<file path="config.mk">
export PLATFORM = asap7
export DESIGN_NAME = risc_control_unit
export DESIGN_NICKNAME = d
export VERILOG_FILES = /design/src/rtl/risc_control_unit.sv
export SDC_FILE = /design/constraint.sdc
export NUM_CORES = 1
export LEC_CHECK = 0
export BUFFER_PORTS_ARGS = -buffer_cell BUFx2_ASAP7_75t_R
export CAP_MARGIN = 0
export CORE_UTILIZATION = 33
export CORNER = TC
export CTS_CLUSTER_DIAMETER = 20
export DETAILED_ROUTE_END_ITERATION = 12
export GPL_ROUTABILITY_DRIVEN = 0
export PLACE_DENSITY = 0.66
export SLEW_MARGIN = 20
export SYNTH_ARGS = -nofsm -noshare
export SYNTH_HDL_FRONTEND = slang
export SYNTH_SLANG_ARGS = --single-unit
export TNS_END_PERCENT = 30
</file>
<file path="constraint.sdc">
# times in ps, capacitances in fF
create_clock -name clk -period 290 [get_ports clk]
set_clock_uncertainty 10 [all_clocks]
set_input_delay 58 -clock clk [delete_from_list [all_inputs] [get_ports clk]]
set_output_delay 58 -clock clk [all_outputs]
set_load 10 [all_outputs]
</file>
<file path="src/rtl/risc_control_unit.sv">
// Moore multicycle controller for the 16-bit RISC CPU.
// Sequences fetch/decode/execute and drives every datapath control strobe.
module risc_control_unit #(
    parameter int DW = 16,
    parameter int AW = 8,
    parameter int RA = 4
) (
    input  logic          clk,
    input  logic          reset,
    input  logic [DW-1:0] ir_in,
    input  logic          rp_zero,
    output logic          pc_clr,
    output logic          pc_ld,
    output logic          pc_inc,
    output logic          ir_ld,
    output logic          data_addr_sel,
    output logic          rd,
    output logic          wr,
    output logic [1:0]    rf_sel,
    output logic [RA-1:0] w_addr,
    output logic          w_wr,
    output logic [RA-1:0] rp_addr,
    output logic          rd_P,
    output logic [RA-1:0] rq_addr,
    output logic          rd_Q,
    output logic [1:0]    alu_sel,
    output logic [AW-1:0] d,
    output logic          halted,
    output logic [3:0]    state_out
);

    typedef enum logic [3:0] {
        S_INIT   = 4'd0,
        S_FETCH  = 4'd1,
        S_DECODE = 4'd2,
        S_LOAD   = 4'd3,
        S_STORE  = 4'd4,
        S_ADD    = 4'd5,
        S_LOADI  = 4'd6,
        S_SUB    = 4'd7,
        S_JMPZ   = 4'd8,
        S_JMPZ_J = 4'd9,
        S_AND    = 4'd10,
        S_HALT   = 4'd15
    } state_t;

    state_t state, next_state;

    logic [3:0]    opcode;
    logic [RA-1:0] ra, rb, rc;

    assign opcode    = ir_in[15:12];
    assign ra        = ir_in[11:8];
    assign rb        = ir_in[7:4];
    assign rc        = ir_in[3:0];
    assign d         = ir_in[AW-1:0];
    assign state_out = state;

    always_ff @(posedge clk) begin
        if (reset) state <= S_INIT;
        else       state <= next_state;
    end

    always_comb begin
        next_state    = S_INIT;
        pc_clr        = 1'b0;
        pc_ld         = 1'b0;
        pc_inc        = 1'b0;
        ir_ld         = 1'b0;
        data_addr_sel = 1'b0;
        rd            = 1'b0;
        wr            = 1'b0;
        rf_sel        = 2'b00;
        w_addr        = '0;
        w_wr          = 1'b0;
        rp_addr       = '0;
        rd_P          = 1'b0;
        rq_addr       = '0;
        rd_Q          = 1'b0;
        alu_sel       = 2'b00;
        halted        = 1'b0;
        case (state)
            S_INIT: begin
                pc_clr     = 1'b1;
                next_state = S_FETCH;
            end
            S_FETCH: begin
                rd         = 1'b1;
                ir_ld      = 1'b1;
                pc_inc     = 1'b1;
                next_state = S_DECODE;
            end
            S_DECODE: begin
                case (opcode)
                    4'h0:    next_state = S_LOAD;
                    4'h1:    next_state = S_STORE;
                    4'h2:    next_state = S_ADD;
                    4'h3:    next_state = S_LOADI;
                    4'h4:    next_state = S_SUB;
                    4'h5:    next_state = S_JMPZ;
                    4'h6:    next_state = S_AND;
                    4'hF:    next_state = S_HALT;
                    default: next_state = S_FETCH;
                endcase
            end
            S_LOAD: begin
                data_addr_sel = 1'b1;
                rd            = 1'b1;
                rf_sel        = 2'b01;
                w_addr        = ra;
                w_wr          = 1'b1;
                next_state    = S_FETCH;
            end
            S_STORE: begin
                data_addr_sel = 1'b1;
                wr            = 1'b1;
                rp_addr       = ra;
                rd_P          = 1'b1;
                next_state    = S_FETCH;
            end
            S_ADD, S_SUB, S_AND: begin
                rp_addr    = rb;
                rd_P       = 1'b1;
                rq_addr    = rc;
                rd_Q       = 1'b1;
                alu_sel    = (state == S_ADD) ? 2'b01 :
                             (state == S_SUB) ? 2'b10 : 2'b11;
                rf_sel     = 2'b00;
                w_addr     = ra;
                w_wr       = 1'b1;
                next_state = S_FETCH;
            end
            S_LOADI: begin
                rf_sel     = 2'b10;
                w_addr     = ra;
                w_wr       = 1'b1;
                next_state = S_FETCH;
            end
            S_JMPZ: begin
                // rp_zero only steers the next state; no output depends on it.
                rp_addr    = ra;
                rd_P       = 1'b1;
                next_state = rp_zero ? S_JMPZ_J : S_FETCH;
            end
            S_JMPZ_J: begin
                pc_ld      = 1'b1;
                next_state = S_FETCH;
            end
            S_HALT: begin
                halted     = 1'b1;
                next_state = S_HALT;
            end
            default: next_state = S_INIT;
        endcase
    end

endmodule

</file>
<file path="asap7_excerpts/config.mk">
# Excerpt of asap7/config.mk
# The design's config.mk overrides what is set with ?=.
export DONT_USE_CELLS          = *x1p*_ASAP7* *xp*_ASAP7*
export DONT_USE_CELLS          += SDF* ICG*
export IO_PLACER_H             ?= M4
export IO_PLACER_V             ?= M5
export PLACE_DENSITY ?= 0.60
export MIN_ROUTING_LAYER       ?= M2
export MIN_CLK_ROUTING_LAYER   ?= M4
export MAX_ROUTING_LAYER       ?= M7
</file>
<file path="asap7_excerpts/tech.lef">
# Excerpt of asap7/lef/asap7_tech_1x_201209.lef
LAYER M2
  TYPE ROUTING ;
  DIRECTION HORIZONTAL ;
  WIDTH 0.018 ;
  PITCH 0.045 0.036 ;
END M2
LAYER M3
  TYPE ROUTING ;
  DIRECTION VERTICAL ;
  PITCH 0.036 ;
  WIDTH 0.018 ;
END M3
LAYER M4
  TYPE ROUTING ;
  DIRECTION HORIZONTAL ;
  PITCH 0.048 ;
  WIDTH 0.024 ;
END M4
LAYER M5
  TYPE ROUTING ;
  DIRECTION VERTICAL ;
  PITCH 0.048 ;
  WIDTH 0.024 ;
END M5
LAYER M6
  TYPE ROUTING ;
  DIRECTION HORIZONTAL ;
  PITCH 0.064 ;
  WIDTH 0.032 ;
END M6
LAYER M7
  TYPE ROUTING ;
  DIRECTION VERTICAL ;
  PITCH 0.064 ;
  WIDTH 0.032 ;
  TYPE ROUTING ;
  DIRECTION VERTICAL ;
END M7
# Excerpt of asap7/lef/asap7sc7p5t_28_R_1x_220121a.lef
SITE asap7sc7p5t
  CLASS CORE ;
  SIZE 0.054 BY 0.270 ;
END asap7sc7p5t
</file>
<file path="asap7_excerpts/setRC.tcl">
# Excerpt of asap7/setRC.tcl
# kohm/um and fF/um, for estimates until the routed wires are extracted.
set_layer_rc -layer M2 -resistance 4.62311E-02 -capacitance 1.84542E-01
set_layer_rc -layer M3 -resistance 3.63251E-02 -capacitance 1.53955E-01
set_layer_rc -layer M4 -resistance 2.03083E-02 -capacitance 1.89434E-01
set_layer_rc -layer M5 -resistance 1.93005E-02 -capacitance 1.71593E-01
set_layer_rc -layer M6 -resistance 1.18619E-02 -capacitance 1.76146E-01
set_layer_rc -layer M7 -resistance 1.25311E-02 -capacitance 1.47030E-01
set_wire_rc -signal -resistance 3.23151E-02 -capacitance 1.73323E-01
set_wire_rc -clock -resistance 5.13971E-02 -capacitance 1.44549E-01
</file>
<file path="asap7_excerpts/cells.lib">
/* An excerpt, not the whole library; the values are those that the flow read. It holds, for a
   selection of cell families, the type with the most instances after synthesis. It also covers part
   of the worst setup path after layout. Delay tables are given for some arcs of that path, cut to
   the rows and columns near its slews and loads. Where several tables fit an arc's edges, the
   slowest sets its delay; tables that set no delay on this path are left out. The other tables are
   samples, cut to their first index points. All files have the units and conditions of the first.
   Everything else is left out. */
/* asap7/lib/NLDM/asap7sc7p5t_AO_RVT_TT_nldm_211120.lib.gz */
library (asap7sc7p5t_AO_RVT_TT_nldm_211120) {
  delay_model : table_lookup;
  capacitive_load_unit (1,ff);
  leakage_power_unit : "1pW";
  time_unit : "1ps";
  voltage_unit : "1V";
  input_threshold_pct_fall : 50;
  input_threshold_pct_rise : 50;
  nom_temperature : 25;
  nom_voltage : 0.7;
  output_threshold_pct_fall : 50;
  output_threshold_pct_rise : 50;
  slew_lower_threshold_pct_fall : 10;
  slew_lower_threshold_pct_rise : 10;
  slew_upper_threshold_pct_fall : 90;
  slew_upper_threshold_pct_rise : 90;
  operating_conditions (PVT_0P7V_25C) {
    process : 1;
    temperature : 25;
    voltage : 0.7;
  }
  lu_table_template (delay_template_7x7_x1) {
    variable_1 : input_net_transition;
    variable_2 : total_output_net_capacitance;
  }
  cell (AO21x1_ASAP7_75t_R) {
    area : 0.08748;
    leakage_power () {
      value : 121.333;
    }
    pin (Y) {
      direction : output;
      function : "(A1 * A2) + (B)";
    }
    pin (A1) {
      direction : input;
      capacitance : 0.556025;
    }
    pin (A2) {
      direction : input;
      capacitance : 0.57002;
    }
    pin (B) {
      direction : input;
      capacitance : 0.570737;
    }
  }
  cell (AO21x2_ASAP7_75t_R) {
    area : 0.10206;
    pin (Y) {
      direction : output;
      function : "(A1 * A2) + (B)";
      timing () {
        related_pin : "A2";
        timing_sense : positive_unate;
        timing_type : combinational;
        cell_rise (delay_template_7x7_x1) {
          index_1 ("5, 10");
          index_2 ("2.88, 5.76, 11.52");
          values ( \
            "23.9387, 30.2873, 42.0442", \
            "25.5125, 31.8689, 43.641" \
          );
        }
      }
    }
    pin (A1) {
      direction : input;
      capacitance : 0.556339;
    }
    pin (A2) {
      direction : input;
      capacitance : 0.5718;
    }
    pin (B) {
      direction : input;
      capacitance : 0.572446;
    }
  }
}
/* asap7/lib/NLDM/asap7sc7p5t_INVBUF_RVT_TT_nldm_220122.lib.gz */
library (asap7sc7p5t_INVBUF_RVT_TT_nldm_211120) {
  lu_table_template (delay_template_7x7_x1) {
    variable_1 : input_net_transition;
    variable_2 : total_output_net_capacitance;
  }
  power_lut_template (power_template_7x7_x1) {
    variable_1 : input_transition_time;
    variable_2 : total_output_net_capacitance;
  }
  cell (BUFx2_ASAP7_75t_R) {
    area : 0.0729;
    leakage_power () {
      value : 136.426;
    }
    pin (Y) {
      direction : output;
      function : "A";
      internal_power () {
        related_pin : "A";
        rise_power (power_template_7x7_x1) {
          index_1 ("5, 10, 20");
          index_2 ("1.44, 2.88");
          values ( \
            "0.173793, 0.182104", \
            "0.170148, 0.177769", \
            "0.162561, 0.167426" \
          );
        }
      }
    }
    pin (A) {
      direction : input;
      capacitance : 0.534279;
    }
  }
  cell (BUFx6f_ASAP7_75t_R) {
    area : 0.1458;
    pin (Y) {
      direction : output;
      function : "A";
      timing () {
        related_pin : "A";
        timing_sense : positive_unate;
        timing_type : combinational;
        cell_fall (delay_template_7x7_x1) {
          index_1 ("20, 40");
          index_2 ("5.76, 11.52");
          values ( \
            "23.4789, 27.2467", \
            "29.6023, 33.501" \
          );
        }
      }
    }
    pin (A) {
      direction : input;
      capacitance : 1.20287;
    }
  }
  cell (INVx2_ASAP7_75t_R) {
    area : 0.05832;
    leakage_power () {
      value : 102.318;
    }
    pin (Y) {
      direction : output;
      function : "!A";
    }
    pin (A) {
      direction : input;
      capacitance : 1.19281;
    }
  }
}
/* asap7/lib/NLDM/asap7sc7p5t_SIMPLE_RVT_TT_nldm_211120.lib.gz */
library (asap7sc7p5t_SIMPLE_RVT_TT_nldm_211120) {
  lu_table_template (delay_template_7x7_x1) {
    variable_1 : input_net_transition;
    variable_2 : total_output_net_capacitance;
  }
  power_lut_template (power_template_7x7_x1) {
    variable_1 : input_transition_time;
    variable_2 : total_output_net_capacitance;
  }
  cell (AND2x2_ASAP7_75t_R) {
    area : 0.08748;
    leakage_power () {
      value : 149.786;
    }
    pin (Y) {
      direction : output;
      function : "(A * B)";
      internal_power () {
        related_pin : "B";
        rise_power (power_template_7x7_x1) {
          index_1 ("5, 10, 20");
          index_2 ("1.44, 2.88, 5.76");
          values ( \
            "0.175097, 0.183024, 0.191141", \
            "0.171715, 0.179555, 0.187858", \
            "0.165623, 0.170173, 0.177414" \
          );
        }
      }
    }
    pin (A) {
      direction : input;
      capacitance : 0.483326;
    }
    pin (B) {
      direction : input;
      capacitance : 0.526322;
    }
  }
  cell (AND2x4_ASAP7_75t_R) {
    area : 0.1458;
    pin (Y) {
      direction : output;
      function : "(A * B)";
      timing () {
        related_pin : "A";
        timing_sense : positive_unate;
        timing_type : combinational;
        cell_rise (delay_template_7x7_x1) {
          index_1 ("20, 40");
          index_2 ("2.88, 5.76");
          values ( \
            "22.5396, 26.1256", \
            "26.273, 29.9718" \
          );
        }
      }
    }
    pin (A) {
      direction : input;
      capacitance : 1.02282;
    }
    pin (B) {
      direction : input;
      capacitance : 0.986417;
    }
  }
  cell (MAJx2_ASAP7_75t_R) {
    area : 0.13122;
    pin (Y) {
      direction : output;
      function : "(A * B) + (A * C) + (B * C)";
      timing () {
        related_pin : "B";
        timing_sense : positive_unate;
        timing_type : combinational;
        when : "(A * !C)";
        cell_fall (delay_template_7x7_x1) {
          index_1 ("10, 20");
          index_2 ("1.44, 2.88");
          values ( \
            "30.0262, 33.5623", \
            "32.8872, 36.4411" \
          );
        }
      }
    }
    pin (A) {
      direction : input;
      capacitance : 0.597618;
    }
    pin (B) {
      direction : input;
      capacitance : 1.12771;
    }
    pin (C) {
      direction : input;
      capacitance : 0.95901;
    }
  }
}
</file>
* Word level (Yosys, flattened, before mapping)
Memories as Yosys holds them, arrays and structs flattened.
Index checks and enable logic that the tools add are counted.
** Word-level totals
- Register bits after elaboration :: 4
- Bits in latches :: 0
- Memory bits (writable) :: 0
- Bits in read-only memories :: 64
- Input port bits :: 19
- Word-level logic and storage cells :: 40
- Memories :: 1
** Memory list
- (name not given) :: words 16, bits a word 4, read ports 1, clocked after memory_dff 0, wr ports 0, RTL line 94 : case (opcode)
** Cells by class
- $add $sub $neg :: 0
- Multipliers :: 0
- Divide/modulo/power cells :: 0
- Order comparisons :: 0
- Equal/unequal tests :: 11
- Shift operators :: 0
- Multiplexer cells :: 19
- Bitwise logic cells :: 0
- Reductions and logical operators :: 8
** Operator list (number)
- $pmux 4 s5 :: 1
- $eq 4x3->1 const B :: 4
- $eq 4x4->1 const B :: 4
- $mux 4 :: 3
- $mux 1 :: 11
- $reduce_or 5->1 :: 2
- $eq 4x2->1 const B :: 2
- $pmux 4 s2 :: 1
- $reduce_or 8->1 :: 1
- $reduce_or 2->1 :: 3
- $eq 4x1->1 const B :: 1
- $logic_not 4->1 :: 1
- $mux 2 :: 2
- $pmux 2 s2 :: 1
- $reduce_or 3->1 :: 1

* Logic depth before layout (Yosys ltp)
- Depth in word-level cells :: 4
- Mapped depth :: 5

* Worst setup path after synthesis
Ideal clock, no wire load.
- Path kind :: reg-to-output
- Start :: reg state[0], in the netlist state_out[0]
- End :: out data_addr_sel
- Arrival time :: 264.5 ps
- Data required time :: 222.0 ps
- Path slack :: -42.5 ps
- Stages on the path, launching flop included :: 5
- Buffers on the path :: 0
- Cell sequence :: DFFHQNx1 INVx2 AND2x2 AND3x1 OR2x2
** On the way
- Longest elaborated chain between the ends :: 3
- Elaborated cells between the ends (all ways) :: 4
** RTL lines
- from (decl) :: RTL line 47 : state_t state, next_state;
- from (signal assigned) :: RTL line 61 : else state <= next_state;
- $eq 4x3->1 or $eq 4x2->1 (tied branches) :: RTL line 82 : case (state)
- $reduce_or 2->1 (no source line) (*)
- $mux 1 (*) :: RTL line 82
- to (decl) :: RTL line 16 : output logic data_addr_sel,
Every way passes the cells marked *; elsewhere a longest branch is shown, timed or not.

* Worst setup path in the final report
- Start :: reg state[2], in the netlist state_out[2]
- End :: out w_addr[1]
** On the way
- Longest elaborated chain between the ends :: 3
- Elaborated cells between the ends (all ways) :: 7
** RTL lines
- $eq 4x3->1 (tied with other cells) :: RTL line 82
- $reduce_or 5->1 (no source line) (*)
- $mux 4 (*) :: RTL line 82
- to (decl) :: RTL line 20 : output logic [RA-1:0] w_addr,
Marks and branches as above.

* Use of the excerpt's cells after synthesis
** Cells by type
- AND2x2 :: number 14, total area 1.225 sq um
- BUFx2 :: number 10, total area 0.729 sq um
- AO21x1 :: number 5, total area 0.437 sq um
- INVx2 :: number 5, total area 0.292 sq um
- BUFx6f :: number 3, total area 0.437 sq um
- MAJx2 :: number 1, total area 0.131 sq um
- AO21x2 :: number 1, total area 0.102 sq um
- other types (26) :: number 60, total area 7.319 sq um
- total :: number 99, total area 10.673 sq um

* Worst setup path after layout, arc by arc
Extracted parasitics: loads include the wires, and delays are computed at the effective capacitance, not at the whole load.
** Launch
- Path kind :: reg-to-output
- Launch clock arrival :: 35.4 ps
** Arc by arc
- DFFHQNx1 :: arc CLK->QN, edge in and out rise->fall, input wire delay 0.0 ps, input transition 12.0 ps, fanout 3, load 2.97 fF, arc delay 61.5 ps
- BUFx6f :: arc A->Y, edge in and out fall->fall, input wire delay 0.5 ps, input transition 36.2 ps, fanout 7, load 7.13 fF, arc delay 29.1 ps
- MAJx2 :: arc B->Y, edge in and out fall->fall, input wire delay 0.2 ps, input transition 14.1 ps, fanout 1, load 0.65 fF, arc delay 29.2 ps
- INVx1 :: arc A->Y, edge in and out fall->rise, input wire delay 0.0 ps, input transition 9.4 ps, fanout 1, load 0.61 fF, arc delay 8.0 ps
- AO21x2 :: arc A2->Y, edge in and out rise->rise, input wire delay 0.0 ps, input transition 8.6 ps, fanout 5, load 5.37 fF, arc delay 30.3 ps
- AND2x4 :: arc A->Y, edge in and out rise->rise, input wire delay 0.6 ps, input transition 29.5 ps, fanout 1, load 2.51 fF, arc delay 23.8 ps
- BUFx12f :: arc A->Y, edge in and out rise->rise, input wire delay 0.2 ps, input transition 11.1 ps, fanout 1, load 10.36 fF, arc delay 18.7 ps
** End of the path
- Arrival time :: 239.2 ps
- Data required time :: 222.0 ps
- Path slack :: -17.2 ps

==> results.yml <==
critical_path:
  path_class: "register to output pin"
  critPathLaunchType: "register"
  worst_setup_path_end_kind: "output pin"
  arrival_ps: 239
  cp.required_ps: 222
  max_stage_delay_ps: 62
  cp.buffers_inverters: 3
  rrSetupSlack_ps: 40
  cp_top_family: "flip-flops"
  worst_path_max_delay_cell: "DFFHQNx1"
  crit_chain: "BUFx6f > MAJx2 > INVx1 > AO21x2 > AND2x4 > BUFx12f"
  cp_max_fo: 7
route:
  antenna_left: 0
  via_count: 1081
  wirelength_um: 296
  viasPerCell: 5.38
  drc: 0
  post_drt_wl_per_cell_um: 1.47
  drt_iter0_drc: 5
  dr.pass1.iters: 2
cts:
  clock_path_buffers: 2
  cts_buffers: 3
  clk_pin_slew_ps: 12
  cts_tree: "built"
  clk_latency_ps: 35
  htree_num_levels: 1
  clkSinkCount: 4
  root_buffer: "BUFx2"
floorplanning:
  die_h_um: 7.69
  num_io_pins: 58
  start_util_pct: 35.2
  num_rows: 20
  coreArea_um2: 30.3
  die-area_um2: 59.1
  dieWidth_um: 7.69
logic_synthesis:
  ys_seq_area_share_pct: 10.9
  ys_ff_latch: 4
  synthCells: 99
  synth.avg_cell_area_um2: 0.108
  syn_nets: 118
  synth-main-ff-cell: "DFFHQNx1"
  syn_area_um2: 10.7
  ys_async_sr_fraction_pct: 0
  yosys_warnings: 1
  synth_cell_type_count: 33
power:
  leakage_nw: 26.8
  p_clk_share_pct: 18.4
  combPwrFrac_pct: 65.1
  swShare_pct: 46.2
  seq_power_share_pct: 16.5
  power_density_nw_per_um2: 6000
  p_int_w: 0.0000621
  peakVddDrop_uv: 2620
  p_switching_w: 0.0000533
sta:
  relSlewSlack_pct: 83.7
  setup_tns_ps: -194
  final.min_clock_period_ps: 307
  setup_viol: 18
  rsz0062_at_grt: "true"
  final-max-slew-violation-count: 0
  max_freq_mhz: 3250
  fin_ws_ps: -17.2
  timing_hold_violations_final: 0
  post-route-period-util_pct: 106
  worst_pin_slew_ps: 52.3
layout:
  diodes: 0
  area_growth_pct: 80.3
  num-nets-final: 181
  largest_reg_flops: 4
  stdcell_area_um2: 19.2
  drive_gt1_share_pct: 78.3
  final_cells: 201
  fillers: 151
global_route:
  grt_pass1_wl_um: 467
  grt_max_degree: 12
  grt_pass1_vias: 1106
  grtUsageTotal_pct: 5.98
  grt_overflow: 0
hold_path:
  hp-class: "input pin to register"
placed_design:
  dpl.cell_count: 188
  port_buffers: 57
  hpwl_um: 239
  placed_area_um2: 15.3
run_status:
  violations: "setup timing"
  status: "finished with violations"
run:
  drv_cap: 0
==> placed cells by master (no fill, tap or decap) <==
cell      count
BUFx2        38
BUFx6f       19
BUFx3        16
AND2x2       10
BUFx12f       5
INVx2         4
NOR2x1        4
INVx1         4
AND2x4        4
OR3x1         4
AO22x2        4
AND3x1        3
AO21x2        3
AND4x1        3
NAND2x2       3
AND3x2        3
AO21x1        3
DFFHQNx1      3
NOR2x2        2
AND3x4        2
NAND2x1       2
OA21x2        2
AOI21x1       2
OR5x1         2
INVx4         1
MAJx2         1
INVx3         1
XOR2x2        1
OR2x6         1
OR2x2         1
OR4x1         1
NAND3x1       1
OAI21x1       1
OA221x2       1
OA211x2       1
AOI211x1      1
XNOR2x2       1
XNOR2x1       1
BUFx4f        1
DFFHQNx2      1
==> worst reg2reg max path, stage delays in order (launching register included) <==
cell and delay [ps]:
DFFHQNx1 62, BUFx6f 30, BUFx3 21, BUFx3 18
OR3x1 31, AND3x2 23, NOR2x2 14, AND3x2 29
==> per-layer routing <==
metal | wire (um) | up-vias | global-route usage [%]
M2 | 92 | 541 | 10.2
M6 | 0 | 0 | 0
M4 | 35 | 27 | 2.47
M7 | 0 | - | 0
M1 | - | 446 | -
M3 | 147 | 67 | 13.6
M5 | 21 | 0 | 2.60
==> final cells by class <==
type | instances | area (um2) | share of cell area, %
clock buffer | 4 | 0.292 | 1.52
multi-input combinational | 68 | 7.96 | 41.4
sequential | 4 | 1.18 | 6.14
tap | 40 | 1.17 | 6.06
inverter | 10 | 0.569 | 2.95
timing repair buffer | 75 | 8.08 | 42.0
==> what timing repair did <==
action | CTS | global route
setup buffers | 6 | 3
hold buffers | 0 | 0
setup endpoints to repair | 22 | 24
pin swaps | 9 | 6
gates resized for setup | 63 | 19
hold endpoints to repair | 0 | 0
==> synthesized netlist by cell type, drive strengths merged, types with 2 or more instances <==
library cell / instances / area share [%]
BUF: 17 / 16
AND2: 14 / 11
INV: 10 / 4.8
AND3: 8 / 6.8
AO21: 6 / 5.1
NOR2: 6 / 6.0
NAND2: 5 / 5.2
AO22: 4 / 5.5
DFFHQN: 4 / 11
OR3: 4 / 3.3
AND4: 3 / 2.9
AOI21: 2 / 2.2
OA21: 2 / 1.9
OR2: 2 / 1.6
OR5: 2 / 2.2
XNOR2: 2 / 3.1
==> through the flow <==
| step | hold WS [ps] | worst slack [ps] | power [W] | utilization, % |
|---|---|---|---|---|
| after global placement | 83.0 | 2.04 | 0.0000819 | 50.6 |
| final | 47.0 | -17.2 | 0.000115 | 63.5 |
| after floorplan | 60.5 | -0.344 | 0.0000717 | - |
| after detailed placement | 83.4 | -0.490 | 0.0000823 | 50.6 |
| after global routing | 47.6 | -24.8 | 0.000119 | 63.5 |
| after CTS | 46.6 | -16.1 | 0.000113 | 59.1 |
==> power by group through the flow <==
stage | sequential [W] | clock [W] | combinational, W
6_report | 0.0000191 | 0.0000212 | 0.0000752
5_1_grt | 0.0000191 | 0.0000224 | 0.0000774
4_1_cts | 0.0000190 | 0.0000215 | 0.0000722
3_5_place_dp | 0.0000197 | 0 | 0.0000626
3_3_place_gp | 0.0000197 | 0 | 0.0000622
2_1_floorplan | 0.0000200 | 0 | 0.0000516
==> kinds of logic (layout without fill, tap and decap cells) <==
family	after synthesis	after routing	synth area share [%]
compound gates	18	18	20.6
xor+xnor	3	3	4.64
fa+ha+maj	1	1	1.23
buf+inv	27	89	20.6
flops	4	4	10.9
simple gates	46	46	41.9
==> final timing paths <==
kind / startpoint / end / depth (start not counted)
setup / recovery: state_out[2] / w_addr[1] / 6
hold / removal: reset / state_out[0] / 3
setup reg to reg: state_out[2] / state_out[0] / 7
hold reg to reg: state_out[3] / state_out[3] / 4
Power figures use the tool's default switching activity.
